--- config.mk ---
export PLATFORM = asap7
export DESIGN_NAME = line_raster
export DESIGN_NICKNAME = d
export VERILOG_FILES = /design/src/rtl/line_raster_pkg.sv /design/src/rtl/line_raster_bres.sv /design/src/rtl/line_raster.sv
export SDC_FILE = /design/constraint.sdc
export NUM_CORES = 1
export LEC_CHECK = 0
export ABC_AREA = 1
export BUFFER_PORTS_ARGS = -buffer_cell BUFx2_ASAP7_75t_R
export CAP_MARGIN = 10
export CORE_MARGIN = 1
export CORE_UTILIZATION = 50
export CORNER = TC
export CTS_CLUSTER_SIZE = 12
export DETAILED_ROUTE_END_ITERATION = 16
export PLACE_DENSITY_LB_ADDON = 0.12
export SLEW_MARGIN = 20
export SYNTH_ARGS = -nofsm -noshare
export SYNTH_HDL_FRONTEND = slang
export SYNTH_SLANG_ARGS = --single-unit
--- constraint.sdc ---
# times in ps, capacitances in fF
create_clock -name clk -period 1451 [get_ports clk]
set_clock_uncertainty 15 [all_clocks]
set_input_delay 145.1 -clock clk [delete_from_list [all_inputs] [get_ports clk]]
set_output_delay 145.1 -clock clk [all_outputs]
set_load 2 [all_outputs]
--- src/rtl/line_raster_pkg.sv ---
// Screen render parameters and the shared types for the line rasteriser.
package line_raster_pkg;

  localparam int SCX = 10;
  localparam int SCY = 9;

  // Error terms need two bits beyond the widest coordinate so 2*err never overflows.
  function automatic int lineErrW(input int xw, input int yw);
    return ((xw > yw) ? xw : yw) + 2;
  endfunction

  localparam int LINE_ERRW = lineErrW(SCX, SCY);

  typedef enum logic [1:0] {
    IDLE,
    SETUP,
    DRAW
  } line_state_t;

endpackage

--- src/rtl/line_raster_bres.sv ---
// One Bresenham step: from the current pixel and error term, produce the next pixel and error.
module bres_step #(
  parameter int XW = 10,
  parameter int YW = 9,
  parameter int W  = 12
) (
  input  logic [XW-1:0]       curX_i,
  input  logic [YW-1:0]       curY_i,
  input  logic signed [W-1:0] err_i,
  input  logic signed [W-1:0] dx_i,
  input  logic signed [W-1:0] dy_i,
  input  logic                sxNeg_i,
  input  logic                syNeg_i,
  output logic [XW-1:0]       nextX_o,
  output logic [YW-1:0]       nextY_o,
  output logic signed [W-1:0] nextErr_o
);

  localparam logic [XW-1:0] ONE_X = {{(XW-1){1'b0}}, 1'b1};
  localparam logic [YW-1:0] ONE_Y = {{(YW-1){1'b0}}, 1'b1};

  logic signed [W:0] e2;
  logic signed [W:0] dxExt;
  logic signed [W:0] dyExt;
  logic              stepX;
  logic              stepY;

  // Both decisions use the same e2, taken before either error update is applied.
  always_comb begin
    e2     = {err_i, 1'b0};
    dxExt  = {dx_i[W-1], dx_i};
    dyExt  = {dy_i[W-1], dy_i};
    stepX  = (e2 >= dyExt);
    stepY  = (e2 <= dxExt);

    nextErr_o = err_i;
    if (stepX) nextErr_o = nextErr_o + dy_i;
    if (stepY) nextErr_o = nextErr_o + dx_i;

    nextX_o = curX_i;
    if (stepX) nextX_o = sxNeg_i ? (curX_i - ONE_X) : (curX_i + ONE_X);

    nextY_o = curY_i;
    if (stepY) nextY_o = syNeg_i ? (curY_i - ONE_Y) : (curY_i + ONE_Y);
  end

endmodule

--- src/rtl/line_raster.sv ---
// Bresenham line rasteriser: accepts one segment, streams its pixels one per cycle under backpressure.
module line_raster
  import line_raster_pkg::*;
#(
  parameter int XW = SCX,
  parameter int YW = SCY
) (
  input  logic          clk,
  input  logic          reset,
  input  logic          in_valid,
  output logic          in_ready,
  input  logic [XW-1:0] x0,
  input  logic [YW-1:0] y0,
  input  logic [XW-1:0] x1,
  input  logic [YW-1:0] y1,
  output logic          pix_valid,
  input  logic          pix_ready,
  output logic [XW-1:0] pixx,
  output logic [YW-1:0] pixy,
  output logic          pix_last,
  output logic          busy
);

  localparam int W = lineErrW(XW, YW);

  line_state_t         state_q;
  logic [XW-1:0]       curX_q;
  logic [YW-1:0]       curY_q;
  logic [XW-1:0]       endX_q;
  logic [YW-1:0]       endY_q;
  logic signed [W-1:0] dx_q;
  logic signed [W-1:0] dy_q;
  logic signed [W-1:0] err_q;
  logic                sxNeg_q;
  logic                syNeg_q;
  logic                inReady_q;
  logic                pixValid_q;
  logic                pixLast_q;
  logic                busy_q;

  logic [XW-1:0]       diffX_d;
  logic [YW-1:0]       diffY_d;
  logic signed [W-1:0] dxMag_d;
  logic signed [W-1:0] dyMag_d;
  logic [XW-1:0]       stepX_d;
  logic [YW-1:0]       stepY_d;
  logic signed [W-1:0] stepErr_d;

  // Segment magnitudes, computed from the latched endpoints during SETUP.
  always_comb begin
    diffX_d = (endX_q >= curX_q) ? (endX_q - curX_q) : (curX_q - endX_q);
    diffY_d = (endY_q >= curY_q) ? (endY_q - curY_q) : (curY_q - endY_q);
    dxMag_d = {{(W-XW){1'b0}}, diffX_d};
    dyMag_d = {{(W-YW){1'b0}}, diffY_d};
  end

  bres_step #(
    .XW(XW),
    .YW(YW),
    .W (W)
  ) uStep (
    .curX_i   (curX_q),
    .curY_i   (curY_q),
    .err_i    (err_q),
    .dx_i     (dx_q),
    .dy_i     (dy_q),
    .sxNeg_i  (sxNeg_q),
    .syNeg_i  (syNeg_q),
    .nextX_o  (stepX_d),
    .nextY_o  (stepY_d),
    .nextErr_o(stepErr_d)
  );

  always_ff @(posedge clk) begin
    if (reset) begin
      state_q    <= IDLE;
      curX_q     <= '0;
      curY_q     <= '0;
      endX_q     <= '0;
      endY_q     <= '0;
      dx_q       <= '0;
      dy_q       <= '0;
      err_q      <= '0;
      sxNeg_q    <= 1'b0;
      syNeg_q    <= 1'b0;
      inReady_q  <= 1'b1;
      pixValid_q <= 1'b0;
      pixLast_q  <= 1'b0;
      busy_q     <= 1'b0;
    end else begin
      case (state_q)
        IDLE: begin
          if (in_valid && inReady_q) begin
            curX_q    <= x0;
            curY_q    <= y0;
            endX_q    <= x1;
            endY_q    <= y1;
            inReady_q <= 1'b0;
            busy_q    <= 1'b1;
            state_q   <= SETUP;
          end
        end
        SETUP: begin
          dx_q       <= dxMag_d;
          dy_q       <= -dyMag_d;
          err_q      <= dxMag_d - dyMag_d;
          sxNeg_q    <= (endX_q < curX_q);
          syNeg_q    <= (endY_q < curY_q);
          pixValid_q <= 1'b1;
          pixLast_q  <= (curX_q == endX_q) && (curY_q == endY_q);
          state_q    <= DRAW;
        end
        DRAW: begin
          // Everything holds while the framebuffer writer stalls.
          if (pix_ready) begin
            if (pixLast_q) begin
              pixValid_q <= 1'b0;
              pixLast_q  <= 1'b0;
              inReady_q  <= 1'b1;
              busy_q     <= 1'b0;
              state_q    <= IDLE;
            end else begin
              curX_q    <= stepX_d;
              curY_q    <= stepY_d;
              err_q     <= stepErr_d;
              pixLast_q <= (stepX_d == endX_q) && (stepY_d == endY_q);
            end
          end
        end
        default: state_q <= IDLE;
      endcase
    end
  end

  assign in_ready  = inReady_q;
  assign pix_valid = pixValid_q;
  assign pix_last  = pixLast_q;
  assign pixx      = curX_q;
  assign pixy      = curY_q;
  assign busy      = busy_q;

endmodule

### Word level (Yosys, flattened, before mapping)

Cells that the tools add are included.

* div/mod/pow operators: 0
* equal/unequal tests: 10
* magnitude comparators: 6
* $mul: 0
* muxes and demuxes: 35
* add/subtract/negate cells: 12
* reduce and logical (&&, ||, !) cells: 13
* shift-type cells: 0
* bitwise operators: 0

Operators with widths (number)
* 10-bit two-way mux: 6
* 9-bit two-way mux: 6
* 12-bit two-way mux: 4
* 12-bit case mux with 2 select lines: 1
* 10-bit == test: 2
* 10-bit case mux with 2 select lines: 1
* 10-bit subtractor: 2
* 9-bit == test: 2
* 9-bit case mux with 2 select lines: 1
* 9-bit subtractor: 2
* 13-bit by 12-bit greater-or-equal comparator with 1-bit output: 1
* 13-bit by 11-bit less-or-equal comparator with 1-bit output: 1
* 12-bit by 11-bit adder with 12-bit output: 1
* 12-bit adder: 1
* 9-bit negator with 12-bit output: 1
* 10-bit by 9-bit subtractor with 11-bit output: 1
* 10-bit by 1-bit adder with 10-bit output, second input constant: 1
* 10-bit greater-or-equal comparator: 1
* 10-bit < comparator: 1
* 10-bit by 1-bit subtractor with 10-bit output, second input constant: 1
* 9-bit by 1-bit adder with 9-bit output, second input constant: 1
* 9-bit greater-or-equal comparator: 1
* 9-bit < comparator: 1
* 3-bit AND reduction: 3
* other kinds (13): 33

* register bits after elaboration: 80
* bits of input ports: 42
* memories: 0
* memory bits (writable): 0
* ROM bits: 0
* word-level logic and storage cells: 90
* latch bits: 0

### Depth between registers and ports, before layout

Gate-level depths: netlist of run 1.

* word-level depth: 8
* depth in mapped cells: 21

### Hierarchy

From an unflattened synthesis of run 1, not the netlist that was laid out.

* cell total of the unflattened synthesis: 1421
* area total of the unflattened synthesis: 155.306 µm²

Modules (own cells, without submodules)
* line_raster: instances 1, cells an instance 848, seq. area each 22.745 µm², area an instance 96.432 µm²
* bres_step: instances 1, cells an instance 573, seq. area each 0.000 µm², area an instance 58.874 µm²

### Least setup slack after synthesis of run 1

No wires, ideal clock.

* path type: register -> register
* from: reg curX_q[5], in the netlist pixx[5]
* to: reg err_q[6]
* setup slack: 921.3 ps
* arrival: 494.1 ps
* setup time: 20.6 ps
* stages on the path, launching flop included: 21
* data required time: 1415.4 ps
* path through: DFFHQNx1 INVx4 NOR2x1 NOR2x1 NAND2x2 INVx1 NAND2x1 OAI21x1 AOI21x1 BUFx6f NAND2x2 NAND2x1 XOR2x2 FAx1 INVx1 OAI21x1 NAND3x1 AND2x2 AOI21x1 OAI21x1 AOI21x1

* cells in the longest elaborated chain, start to end: 4
* elaborated cells on any way between the ends: 6
* those cells by class: add/sub: 3; order compare: 1; mux: 2

Ends and longest elaborated chain
* start: declaration: line line_raster.sv:27 `logic [XW-1:0] curX_q;`
* start signal: assignment: line line_raster.sv:123 `curX_q <= stepX_d;`
* 10-bit subtractor or 10-bit greater-or-equal comparator (tied branches): line line_raster.sv:51 `diffX_d = (endX_q >= curX_q) ? (endX_q - curX_q) : (curX_q - endX_q);`
* 10-bit two-way mux (*): line line_raster.sv:51
* 10-bit by 9-bit subtractor with 11-bit output (*): line line_raster.sv:106 `err_q <= dxMag_d - dyMag_d;`
* 12-bit case mux with 2 select lines (*): line line_raster.sv:91 `case (state_q)`
* end signal: assignment: line line_raster.sv:106
* end signal: assignment: line line_raster.sv:125 `err_q <= stepErr_d;`
* end: declaration: line line_raster.sv:33 `logic signed [W-1:0] err_q;`

Every way passes the cells marked *; elsewhere a longest branch is shown, timed or not.
A chain may end at the register's enable or synchronous reset.

### Worst setup path after layout of run 1

* from: reg dy_q[11]
* to: reg err_q[8]

* cells in the longest elaborated chain, start to end: 7

Ends and longest elaborated chain
* start: declaration: line line_raster.sv:32 `logic signed [W-1:0] dy_q;`
* start signal: assignment: line line_raster.sv:105 `dy_q <= -dyMag_d;`
* 13-bit by 12-bit greater-or-equal comparator with 1-bit output (*): line line_raster_bres.sv:33 `stepX = (e2 >= dyExt);`
* 12-bit two-way mux (*): line line_raster_bres.sv:37 `if (stepX) nextErr_o = nextErr_o + dy_i;`
* 12-bit by 11-bit adder with 12-bit output: line line_raster_bres.sv:38 `if (stepY) nextErr_o = nextErr_o + dx_i;`
* 12-bit two-way mux (*): line line_raster_bres.sv:38
* 12-bit two-way mux (*): line line_raster.sv:116 `if (pixLast_q) begin`
* 12-bit two-way mux (*): line line_raster.sv:115 `if (pix_ready) begin`
* 12-bit case mux with 2 select lines (*): line line_raster.sv:91

Every way passes the cells marked *; elsewhere a longest branch is shown, timed or not. The select of a mux whose other input is x is not followed.

==> metrics.txt, run 1 <==
Cells after Synth around 1400; clk sinks 78; crit-path max cell delay 129 ps; worst skew pair latency between 60 and 70 ps; input/output buffers 64; cell family with most CP delay simple AND/OR/NAND/NOR gates; final setup fails 0; leading post-synthesis cells by instance count INVx1 (189), NAND2x1 (180), NOR2x1 (166); first-pass GRT wire length about 5300 um; pwr dens around 4900 nW/um2; core area between 200 and 300 um2; Final period util a little over half; RePlAce Congestion 0.598; unrepaired setup endpoints after global routing false; drt total wl roughly 3400 um; Post-Syn Area roughly 150 um2; final net count 1465; dpl ws roughly 680 ps; Rel. slew slack 24.9%; layout cell share with drive strength beyond 1 between 20 and 30%; CP Capture Type register; via count around 11000; count leader, synth INVx1; DIE HEIGHT ~19 um; cell taking the most area after synthesis DFFHQNx1; Peak VDD IR ~1.4 mV; drt first pass iters 4; max_cap viols 0; register area 22.7 um2; worst setup margin roughly 680 ps; Hold Path Class reg2reg; Post-CTS Setup Inserts 0; buffer depth of the longest clock path 2; Worst R2R Path Depth 18; final hold vios 0; Hold Crit Endpoint busy; maximum clock frequency 1290 MHz; Main synth FF type DFFHQNx1; Unique masters post-synth 39; PostCTS Resize Cnt 0; Min Clock Period, post-route between 700 and 800 ps; dpl cells ~1500; top post-synthesis cells by area DFFHQNx1 (15%), AOI21x1 (11%), NAND2x1 (10%); fill count 1760; status completed; vias per inst about 7.3; Finished Layout Cells ~1500; die area between 300 and 400 um2; CTS Hold Buffers Added 0; Clock Root Buffer BUFx4; Hold Crit Depth 2; crit-path max FO 20; startpoint types register; ys async rst share 0%; worst reg-to-reg setup slack roughly 680 ps; DRC 0; Sum Neg Setup Slack 0 ps; multi-input logic area around 110 um2; DP HPWL between 2000 and 3000 um; Slew Viols, Final 0; die width 19.4 um; worst-path cell chain INVx1, AO21x1, INVx1, AOI21x1, NAND2x1, INVx1, AOI21x1, NOR2x1, NAND2x1, AND2x2, FAx1, INVx1, NOR3x1, OAI21x1, AOI21x1, OAI21x1, AOI21x1, AOI21x1; synth warn 1; 1st-iter DRT viols 208; Area Overhead vs Synth 4.07%; most used cell, CP AOI21x1; CTS tree built; # H-tree levels 3; Static Leak 129 nW; Setup Crit Path Kind reg2reg; Cell Rows 64; syn_nets 1452; WL per Instance between 2 and 2.5 um; post-route ant nets 0; CP max-delay cell NOR2x1; gr ovfl total 0; vias in the first global route about 10000; syn avg cell area ~0.11 um2; Buf/Inv on CP 4; Tightest Pin Transition ~240 ps; Seq/Total Area, Yosys around 15%; post-synth top area share 15.1%; R2R Path Start dy_q[11]; Initial Util between 50 and 60%; HP Start busy; all-layer global routing usage 11.2%; #FFs+latches synth 78; Critical Path RT between 1000 and 1500 ps; CTS buffer count 9; Arr. time, crit path a little over 800 ps; reg2reg end err_q[8]; Hold WS around 54 ps; diode count 0; largest net degree at the start of global routing 43; Ports 65; Worst-path clk slew a little under 30 ps
## layout by cell type (no fill, tap or decap), types with 3 or more instances in the layout
master,count
AND2x2,44
AND3x1,14
AND4x1,3
AO21x1,115
AOI21x1,142
BUFx2,65
BUFx3,4
BUFx4,9
DFFHQNx1,78
FAx1,7
INVx1,189
INVx2,8
MAJx2,8
NAND2x1,180
NAND2x2,5
NAND3x1,27
NOR2x1,166
NOR3x1,16
OA211x2,12
OA21x2,96
OAI21x1,98
OAI22x1,3
OR2x2,4
OR3x1,9
XNOR2x2,24
XOR2x2,70
## tightest hold or removal path, cell delays in order, from the launching register on
cell and delay [ps]:
DFFHQNx1 55, OA21x2 23, NOR2x1 8
## metrics by stage
stage | power (mW) | utilization [%] | cell area, um2
3_3_place_gp | 0.714 | 51.5 | 154
5_1_grt | 0.805 | 52.4 | 157
2_1_floorplan | 0.660 | - | 151
4_1_cts | 0.774 | 52.4 | 157
6_report | 0.773 | 52.4 | 157
3_5_place_dp | 0.717 | 51.6 | 155
## power by group
group / switching, mW / internal [mW] / leakage [nW] / total (mW)
registers: 0.0199 / 0.0795 / 17.5 / 0.0994
clock network: 0.0250 / 0.0330 / 3.48 / 0.0580
logic: 0.375 / 0.240 / 108 / 0.616
total: 0.420 / 0.353 / 129 / 0.773
## flip-flops by register name (all words and copies together), names as in the netlist
signal / count
pixy: 9
err_q: 12
endY_q: 9
state_q: 2
busy: 1
in_ready: 1
dy_q: 10
pix_last: 1
endX_q: 10
sxNeg_q: 1
dx_q: 10
pixx: 10
pix_valid: 1
syNeg_q: 1
## per-layer routing
| metal | global-route usage [%] | vias to the layer above | part of all wire [%] | wire length [um] |
|---|---|---|---|---|
| M1 | - | 4547 | - | - |
| M2 | 26.1 | 6253 | 41 | 1390 |
| M3 | 24.0 | 450 | 51 | 1730 |
| M4 | 2.36 | 40 | 6.9 | 233 |
| M5 | 1.62 | 0 | 1.2 | 40 |
| M6 | 0 | 0 | 0 | 0 |
| M7 | 0 | - | 0 | 0 |
## cell type report
type,instances,area share (%)
clock buffer,15,1.52
timing repair buffer,69,3.29
multi-input combinational,1058,72.5
sequential,78,14.5
clock inverter,1,0.0743
inverter,200,5.74
tap,128,2.38
## kinds of logic after synthesis
| kind of cell | Yosys count | synth area share, % |
|---|---|---|
| AOI/OAI and AO/OA | 476 | 33.9 |
| xor gates and xnor gates | 95 | 10.1 |
| adders and majority gates | 15 | 1.64 |
| buffers and inverters | 267 | 9.46 |
| DFF | 78 | 15.1 |
| and+or+nand+nor | 472 | 29.8 |
## worst max-delay path by stage
stage | slack [ps] | from | endpoint | cells after the start
2_1_floorplan | 921 | pixx[5] | err_q[6] | 20
6_report | 679 | dy_q[11] | err_q[8] | 18
3_5_place_dp | 678 | dy_q[11] | err_q[8] | 18
5_1_grt | 649 | dy_q[11] | err_q[8] | 18
4_1_cts | 682 | dy_q[11] | err_q[8] | 18
3_3_place_gp | 696 | dy_q[11] | err_q[8] | 18
No activity file was read; power rests on OpenSTA's default activity.
==> run 2: changes to the inputs <==
--- a/config.mk
+++ b/config.mk
@@ -5,7 +5,7 @@
 export SDC_FILE = /design/constraint.sdc
 export NUM_CORES = 1
 export LEC_CHECK = 0
-export ABC_AREA = 1
+export ABC_AREA = 0
 export BUFFER_PORTS_ARGS = -buffer_cell BUFx2_ASAP7_75t_R
 export CAP_MARGIN = 10
 export CORE_MARGIN = 1
==> constraint.sdc (replaced) <==
# times in ps, capacitances in fF
create_clock -name clk -period 740 [get_ports clk]
set_clock_uncertainty 15 [all_clocks]
set_input_delay 74 -clock clk [delete_from_list [all_inputs] [get_ports clk]]
set_output_delay 74 -clock clk [all_outputs]
set_load 2 [all_outputs]
==> run 2 against run 1 <==
  * First-iteration DRC count grew 52%
  * Count of clock-buffer cells in the layout shrank 1
  * Setup slack lost 610 ps
  * Sequential power grew 88%
  * Register-to-register slack lost 610 ps
  * Sequential share of layout area grew 1.9 points
  * Combinational power grew 25%
  * Fmax grew 15%
  * Routed wire length grew 1.4%
  * Core utilization is essentially flat
  * Synthesized cell count shrank 21%
  * Cell area shrank 12%
==> metrics.txt, run 2 <==
Ports 65; clk sinks between 70 and 80; Setup Crit Path Kind reg2reg; Initial Util slightly above 50%; DP HPWL approximately 2700 um; commonest non-fill, non-tap cell in the layout AO21x1; post-synth top area share between 10% and 20%; Comb pwr share between 70 and 80%; final setup fails 0; syn avg cell area about 0.12 um2; Post-CTS Setup Inserts 0; P_sw between 0.4 and 0.5 mW; Peak VDD IR about 3.2 mV; PostCTS Resize Cnt 0; unrepaired setup endpoints after global routing false; vias in the first global route slightly above 9000; synth warn 1; WL per Instance about 2.8 um; startpoint types register; worst skew pair latency ~67 ps; Arr. time, crit path around 710 ps; Post-Place Cell Area approximately 140 um2; Cell Rows 60; count leader, synth AO21x1; internal power 0.583 mW; cell taking the most area after synthesis DFFHQNx1; Critical Path RT 780 ps; Hold Path Class in2reg; input/output buffers 64; RePlAce Congestion between 0.6 and 0.7; Sum Neg Setup Slack 0 ps; layout cell share with drive strength beyond 1 45.6%; Seq pwr share between 10% and 20%; max_cap viols 0; largest net degree at the start of global routing 37; crit-path max FO 14; Final period util 90.5%; leading post-synthesis cells by instance count AO21x1 (116), INVx1 (92), OA211x2 (91); first-pass GRT wire length ~5100 um; Tightest Pin Transition 227 ps; Static Leak 119 nW; core area 264 um2; CTS tree built; pwr dens ~7600 nW/um2; gr ovfl total 0; final net count approximately 1200; Main synth FF type DFFHQNx1; buffer depth of the longest clock path 2; #FFs+latches synth slightly below 80; top post-synthesis cells by area DFFHQNx1 (17%), XNOR2x2 (9.5%), OA211x2 (7.9%); # H-tree levels 3; Min Clock Period, post-route around 670 ps; DRC 0; DIE HEIGHT 18.4 um; max reg flops 12; post-route ant nets 0; Clock Root Buffer BUFx4; Unique masters post-synth between 50 and 60; status completed; CTS buffer count 9; 1st-iter DRT viols around 320; commonest cells after routing, fill and taps aside AO21x1 (116), INVx1 (92), OA211x2 (91); ys async rst share 0%; Worst-path clk slew between 20 and 30 ps; Rel. slew slack approximately 29%; drt first pass iters 4; Cells after Synth about 1100; Area Overhead vs Synth 3.45%; vias per inst 8.47; Slew Viols, Final 0; maximum clock frequency approximately 1500 MHz; final hold vios 0; power share of the clock group under 10%; Post-Syn Area 134 um2; Finished Cell Area 138 um2; die area between 300 and 400 um2; Largest Register err_q; CTS Hold Buffers Added 0; all-layer global routing usage 12.0%; syn_nets approximately 1200; die width approximately 18 um; sw frac around 45%; Seq/Total Area, Yosys between 10% and 20%; via count 10522; CP Capture Type register; diode count 0; drt total wl about 3400 um
run 2: cell count changes in the layout (fill, tap and decap cells not counted), sizes merged, moves of 61 or more:
cell,change
OAI21,-84
XNOR2,+61
INV,-95
NAND2,-113
OA211,+79
AOI21,-120
OA21,-62
NOR2,-147
run 2: worst paths after layout:
| kind | cells after the start | slack (ps) | endpoint | from |
|---|---|---|---|---|
| min | 2 | 20 | endY_q[7] | y1[7] |
| min reg2reg | 2 | 54 | pix_valid | pix_valid |
| max | 17 | 71 | err_q[10] | dy_q[11] |
| max reg2reg | 17 | 71 | err_q[10] | dy_q[11] |
run 2: power by group through the flow:
stage | Sequential [mW] | Combinational (mW) | Clock (mW)
2_1_floorplan | 0.170 | 0.717 | 0
3_3_place_gp | 0.192 | 0.765 | 0
3_5_place_dp | 0.192 | 0.766 | 0
4_1_cts | 0.187 | 0.767 | 0.101
5_1_grt | 0.189 | 0.799 | 0.104
6_report | 0.187 | 0.771 | 0.0999
run 2: layout make-up:
cell class / instances / area, um2
clock buffers: 14 / 1.91
inverters: 104 / 4.77
repair buffers: 79 / 6.04
fillers: 1447 / 126
multi-input cells: 846 / 99.3
well taps: 120 / 3.50
clock inverters: 2 / 0.219
flip-flops and latches: 78 / 22.7
run 2: layer usage:
layer / up-vias / routed length, um / track usage (%)
M3: 676 / 1710 / 24.9
M4: 58 / 320 / 1.98
M5: 2 / 62 / 2.05
M7: - / 0 / 0
M1: 3983 / - / -
M2: 5803 / 1340 / 29.0
M6: 0 / 0 / 0
run 2: metrics by stage:
stage	setup slack [ps]	power, mW	hold WS (ps)	std cells	util, %
floorplan	121	0.887	52.3	1107	-
global placement	83.2	0.957	54.6	1227	51.6
detailed placement	75.7	0.958	53.8	1227	51.6
CTS	76.3	1.05	18.1	1243	52.4
global route	53.3	1.09	16.0	1243	52.4
finish	70.6	1.06	20.5	1243	52.4
run 2: kinds of logic after synthesis:
group           synth area share, %
fa+ha+maj                      4.03
flops                          17.0
xor+xnor                       13.6
simple gates                   21.2
buf+inv                        8.82
compound gates                 35.3
run 2: worst max-delay path: stages, from the launching register on:
cell      delay, ps
DFFHQNx1         88
INVx2            30
NAND2x1          37
OAI21x1          27
OR3x2            57
OA21x2           48
OA21x2           35
FAx1             41
NOR2x1           22
OA211x2          39
AO211x2          25
AO31x2           22
OA31x2           29
OAI21x1          25
MAJx2            30
MAJx2            26
AND5x1           41
OR3x1            18
==> run 3: changes to the inputs <==
--- a/config.mk
+++ b/config.mk
@@ -6,13 +6,13 @@
 export NUM_CORES = 1
 export LEC_CHECK = 0
 export ABC_AREA = 0
-export BUFFER_PORTS_ARGS = -buffer_cell BUFx2_ASAP7_75t_R
 export CAP_MARGIN = 10
 export CORE_MARGIN = 1
 export CORE_UTILIZATION = 50
 export CORNER = TC
 export CTS_CLUSTER_SIZE = 12
 export DETAILED_ROUTE_END_ITERATION = 16
+export DONT_BUFFER_PORTS = 1
 export PLACE_DENSITY_LB_ADDON = 0.12
 export SLEW_MARGIN = 20
 export SYNTH_ARGS = -nofsm -noshare
==> constraint.sdc (replaced) <==
# times in ps, capacitances in fF
create_clock -name clk -period 777 [get_ports clk]
set_clock_uncertainty 15 [all_clocks]
set_input_delay 77.7 -clock clk [delete_from_list [all_inputs] [get_ports clk]]
set_output_delay 77.7 -clock clk [all_outputs]
set_load 2 [all_outputs]
==> run 3 against run 2 <==
  * Sequential cell count unchanged
  * Die area unchanged
  * First-iteration DRC count up 0.32%
  * Cell area is 3.0% lower
  * Worst hold slack got worse by 16 ps
  * Critical endpoint unchanged
==> metrics.txt, run 3 (synthesized netlist as in run 2, its figures left out) <==
status completed; Peak VDD IR ~2.9 mV; Largest Register err_q; Post-CTS Setup Inserts 0; wire length on M4 367 um; Cell Rows 60; diode count 0; Initial Util 50.7%; buffer depth of the longest clock path 2; Slew Viols, Final 0; drt total wl approximately 3500 um; Static Leak approximately 110 nW; gr ovfl total 0; final setup fails 0; Hold Path Class in2reg; # H-tree levels 3; DIE HEIGHT 18.4 um; DRC 0; clk sinks ~80; crit-path max FO 14; M3 WL about 1700 um; Worst R2R Path Depth 17; WL per Instance around 3 um; largest net degree at the start of global routing 63; Final period util between 80 and 90%; Arr. time, crit path slightly above 700 ps; Worst Setup SP err_q[5]; Worst-path clk slew ~33 ps; 1st-iter DRT viols roughly 320; Area Overhead vs Synth 0.327%; CP endpoint err_q[10]; all-layer global routing usage approximately an eighth; worst skew pair latency slightly below 70 ps; Tightest Pin Transition between 200 and 250 ps; die area between 300 and 400 um2; CTS tree built; worst reg-to-reg setup slack a little over 100 ps; max_cap viols 0; Setup Crit Path Kind reg2reg; CP Capture Type register; final hold vios 0; Ports 65; worst-path cell chain INVx4, OA211x2, AO21x1, OR3x2, OA21x2, OA21x2, FAx1, NOR2x1, OA211x2, AO211x2, AO31x2, OA31x2, OAI21x1, MAJx2, MAJx2, AND5x1, OR3x1; max reg flops 12; commonest cells after routing, fill and taps aside AO21x1 (116), INVx1 (92), OA211x2 (91); CTS buffer count 9; reg2reg end err_q[10]; Max Used Layer M5; Tot Pwr 1.01 mW; maximum clock frequency between 1000 and 1500 MHz; final net count roughly 1100; post-route ant nets 0; Min Clock Period, post-route 676 ps; Rel. slew slack approximately 27%; unrepaired setup endpoints after global routing false; via count approximately 10000; R2R Path Start err_q[5]; DRT M2 WL 1340 um; first-pass GRT wire length 5140 um; die width around 18 um; vias in the first global route around 9000; crit-path max cell delay 93 ps; DP HPWL ~2600 um; Critical Path RT slightly above 800 ps; Clock Root Buffer BUFx4; vias per inst around 8.9; RePlAce Congestion approximately 0.63; commonest non-fill, non-tap cell in the layout AO21x1; input/output buffers 0; pwr dens about 7500 nW/um2; drt first pass iters 6; startpoint types register; layout cell share with drive strength beyond 1 42.5%; core area ~260 um2; CP max-delay cell DFFHQNx1; Sum Neg Setup Slack 0 ps
run 3: what timing repair did:
action | CTS | global route
gates resized for setup | 0 | 0
hold buffers | 2 | 3
hold endpoints to repair | 11 | 3
run 3: cell type report:
class	count	area, um2
inverter	104	4.77
clock buffer	12	1.91
tap	120	3.50
timing repair buffer	18	1.50
clock inverter	4	0.569
fill	1409	130
sequential	78	22.7
multi-input combinational	846	99.3
run 3: power by group:
part / leakage, nW / switching [mW] / internal (mW)
Sequential: 17.5 / 0.0342 / 0.144
Combinational: 93.7 / 0.370 / 0.356
Clock: 3.07 / 0.0505 / 0.0516
Total: 114 / 0.455 / 0.552
run 3: through the flow:
stage / area [um2] / hold slack, ps / cells / worst slack, ps / utilization, %
2_1_floorplan: 134 / 52.3 / 1107 / 158 / -
5_1_grt: 134 / 0.153 / 1182 / 82.9 / 50.8
3_3_place_gp: 131 / 54.0 / 1161 / 121 / 49.7
4_1_cts: 134 / 2.25 / 1179 / 107 / 50.7
3_5_place_dp: 131 / 54.8 / 1161 / 107 / 49.7
6_report: 134 / 3.99 / 1182 / 101 / 50.8
run 3: worst max-delay path, delay by kind of cell (launching register included):
family	cells	cell delay [ps]
buf+inv	1	20
fa+ha+maj	3	98
compound gates	9	294
simple gates	4	138
flops	1	93
run 3: worst min path at each step:
stage	from	end	slack (ps)	depth (start not counted)
floorplan	pix_valid	pix_valid	52	2
global placement	pix_valid	pix_valid	54	2
detailed placement	pix_valid	pix_valid	55	2
CTS	x1[6]	endX_q[6]	2	1
global route	x1[4]	endX_q[4]	0.2	1
finish	x1[9]	endX_q[9]	4	1
run 3: per-layer routing:
layer	GRT usage, %	vias to the layer above
M5	2.49	0
M6	0	0
M2	29.6	5821
M1	-	3862
M7	0	-
M3	24.1	731
M4	2.52	66
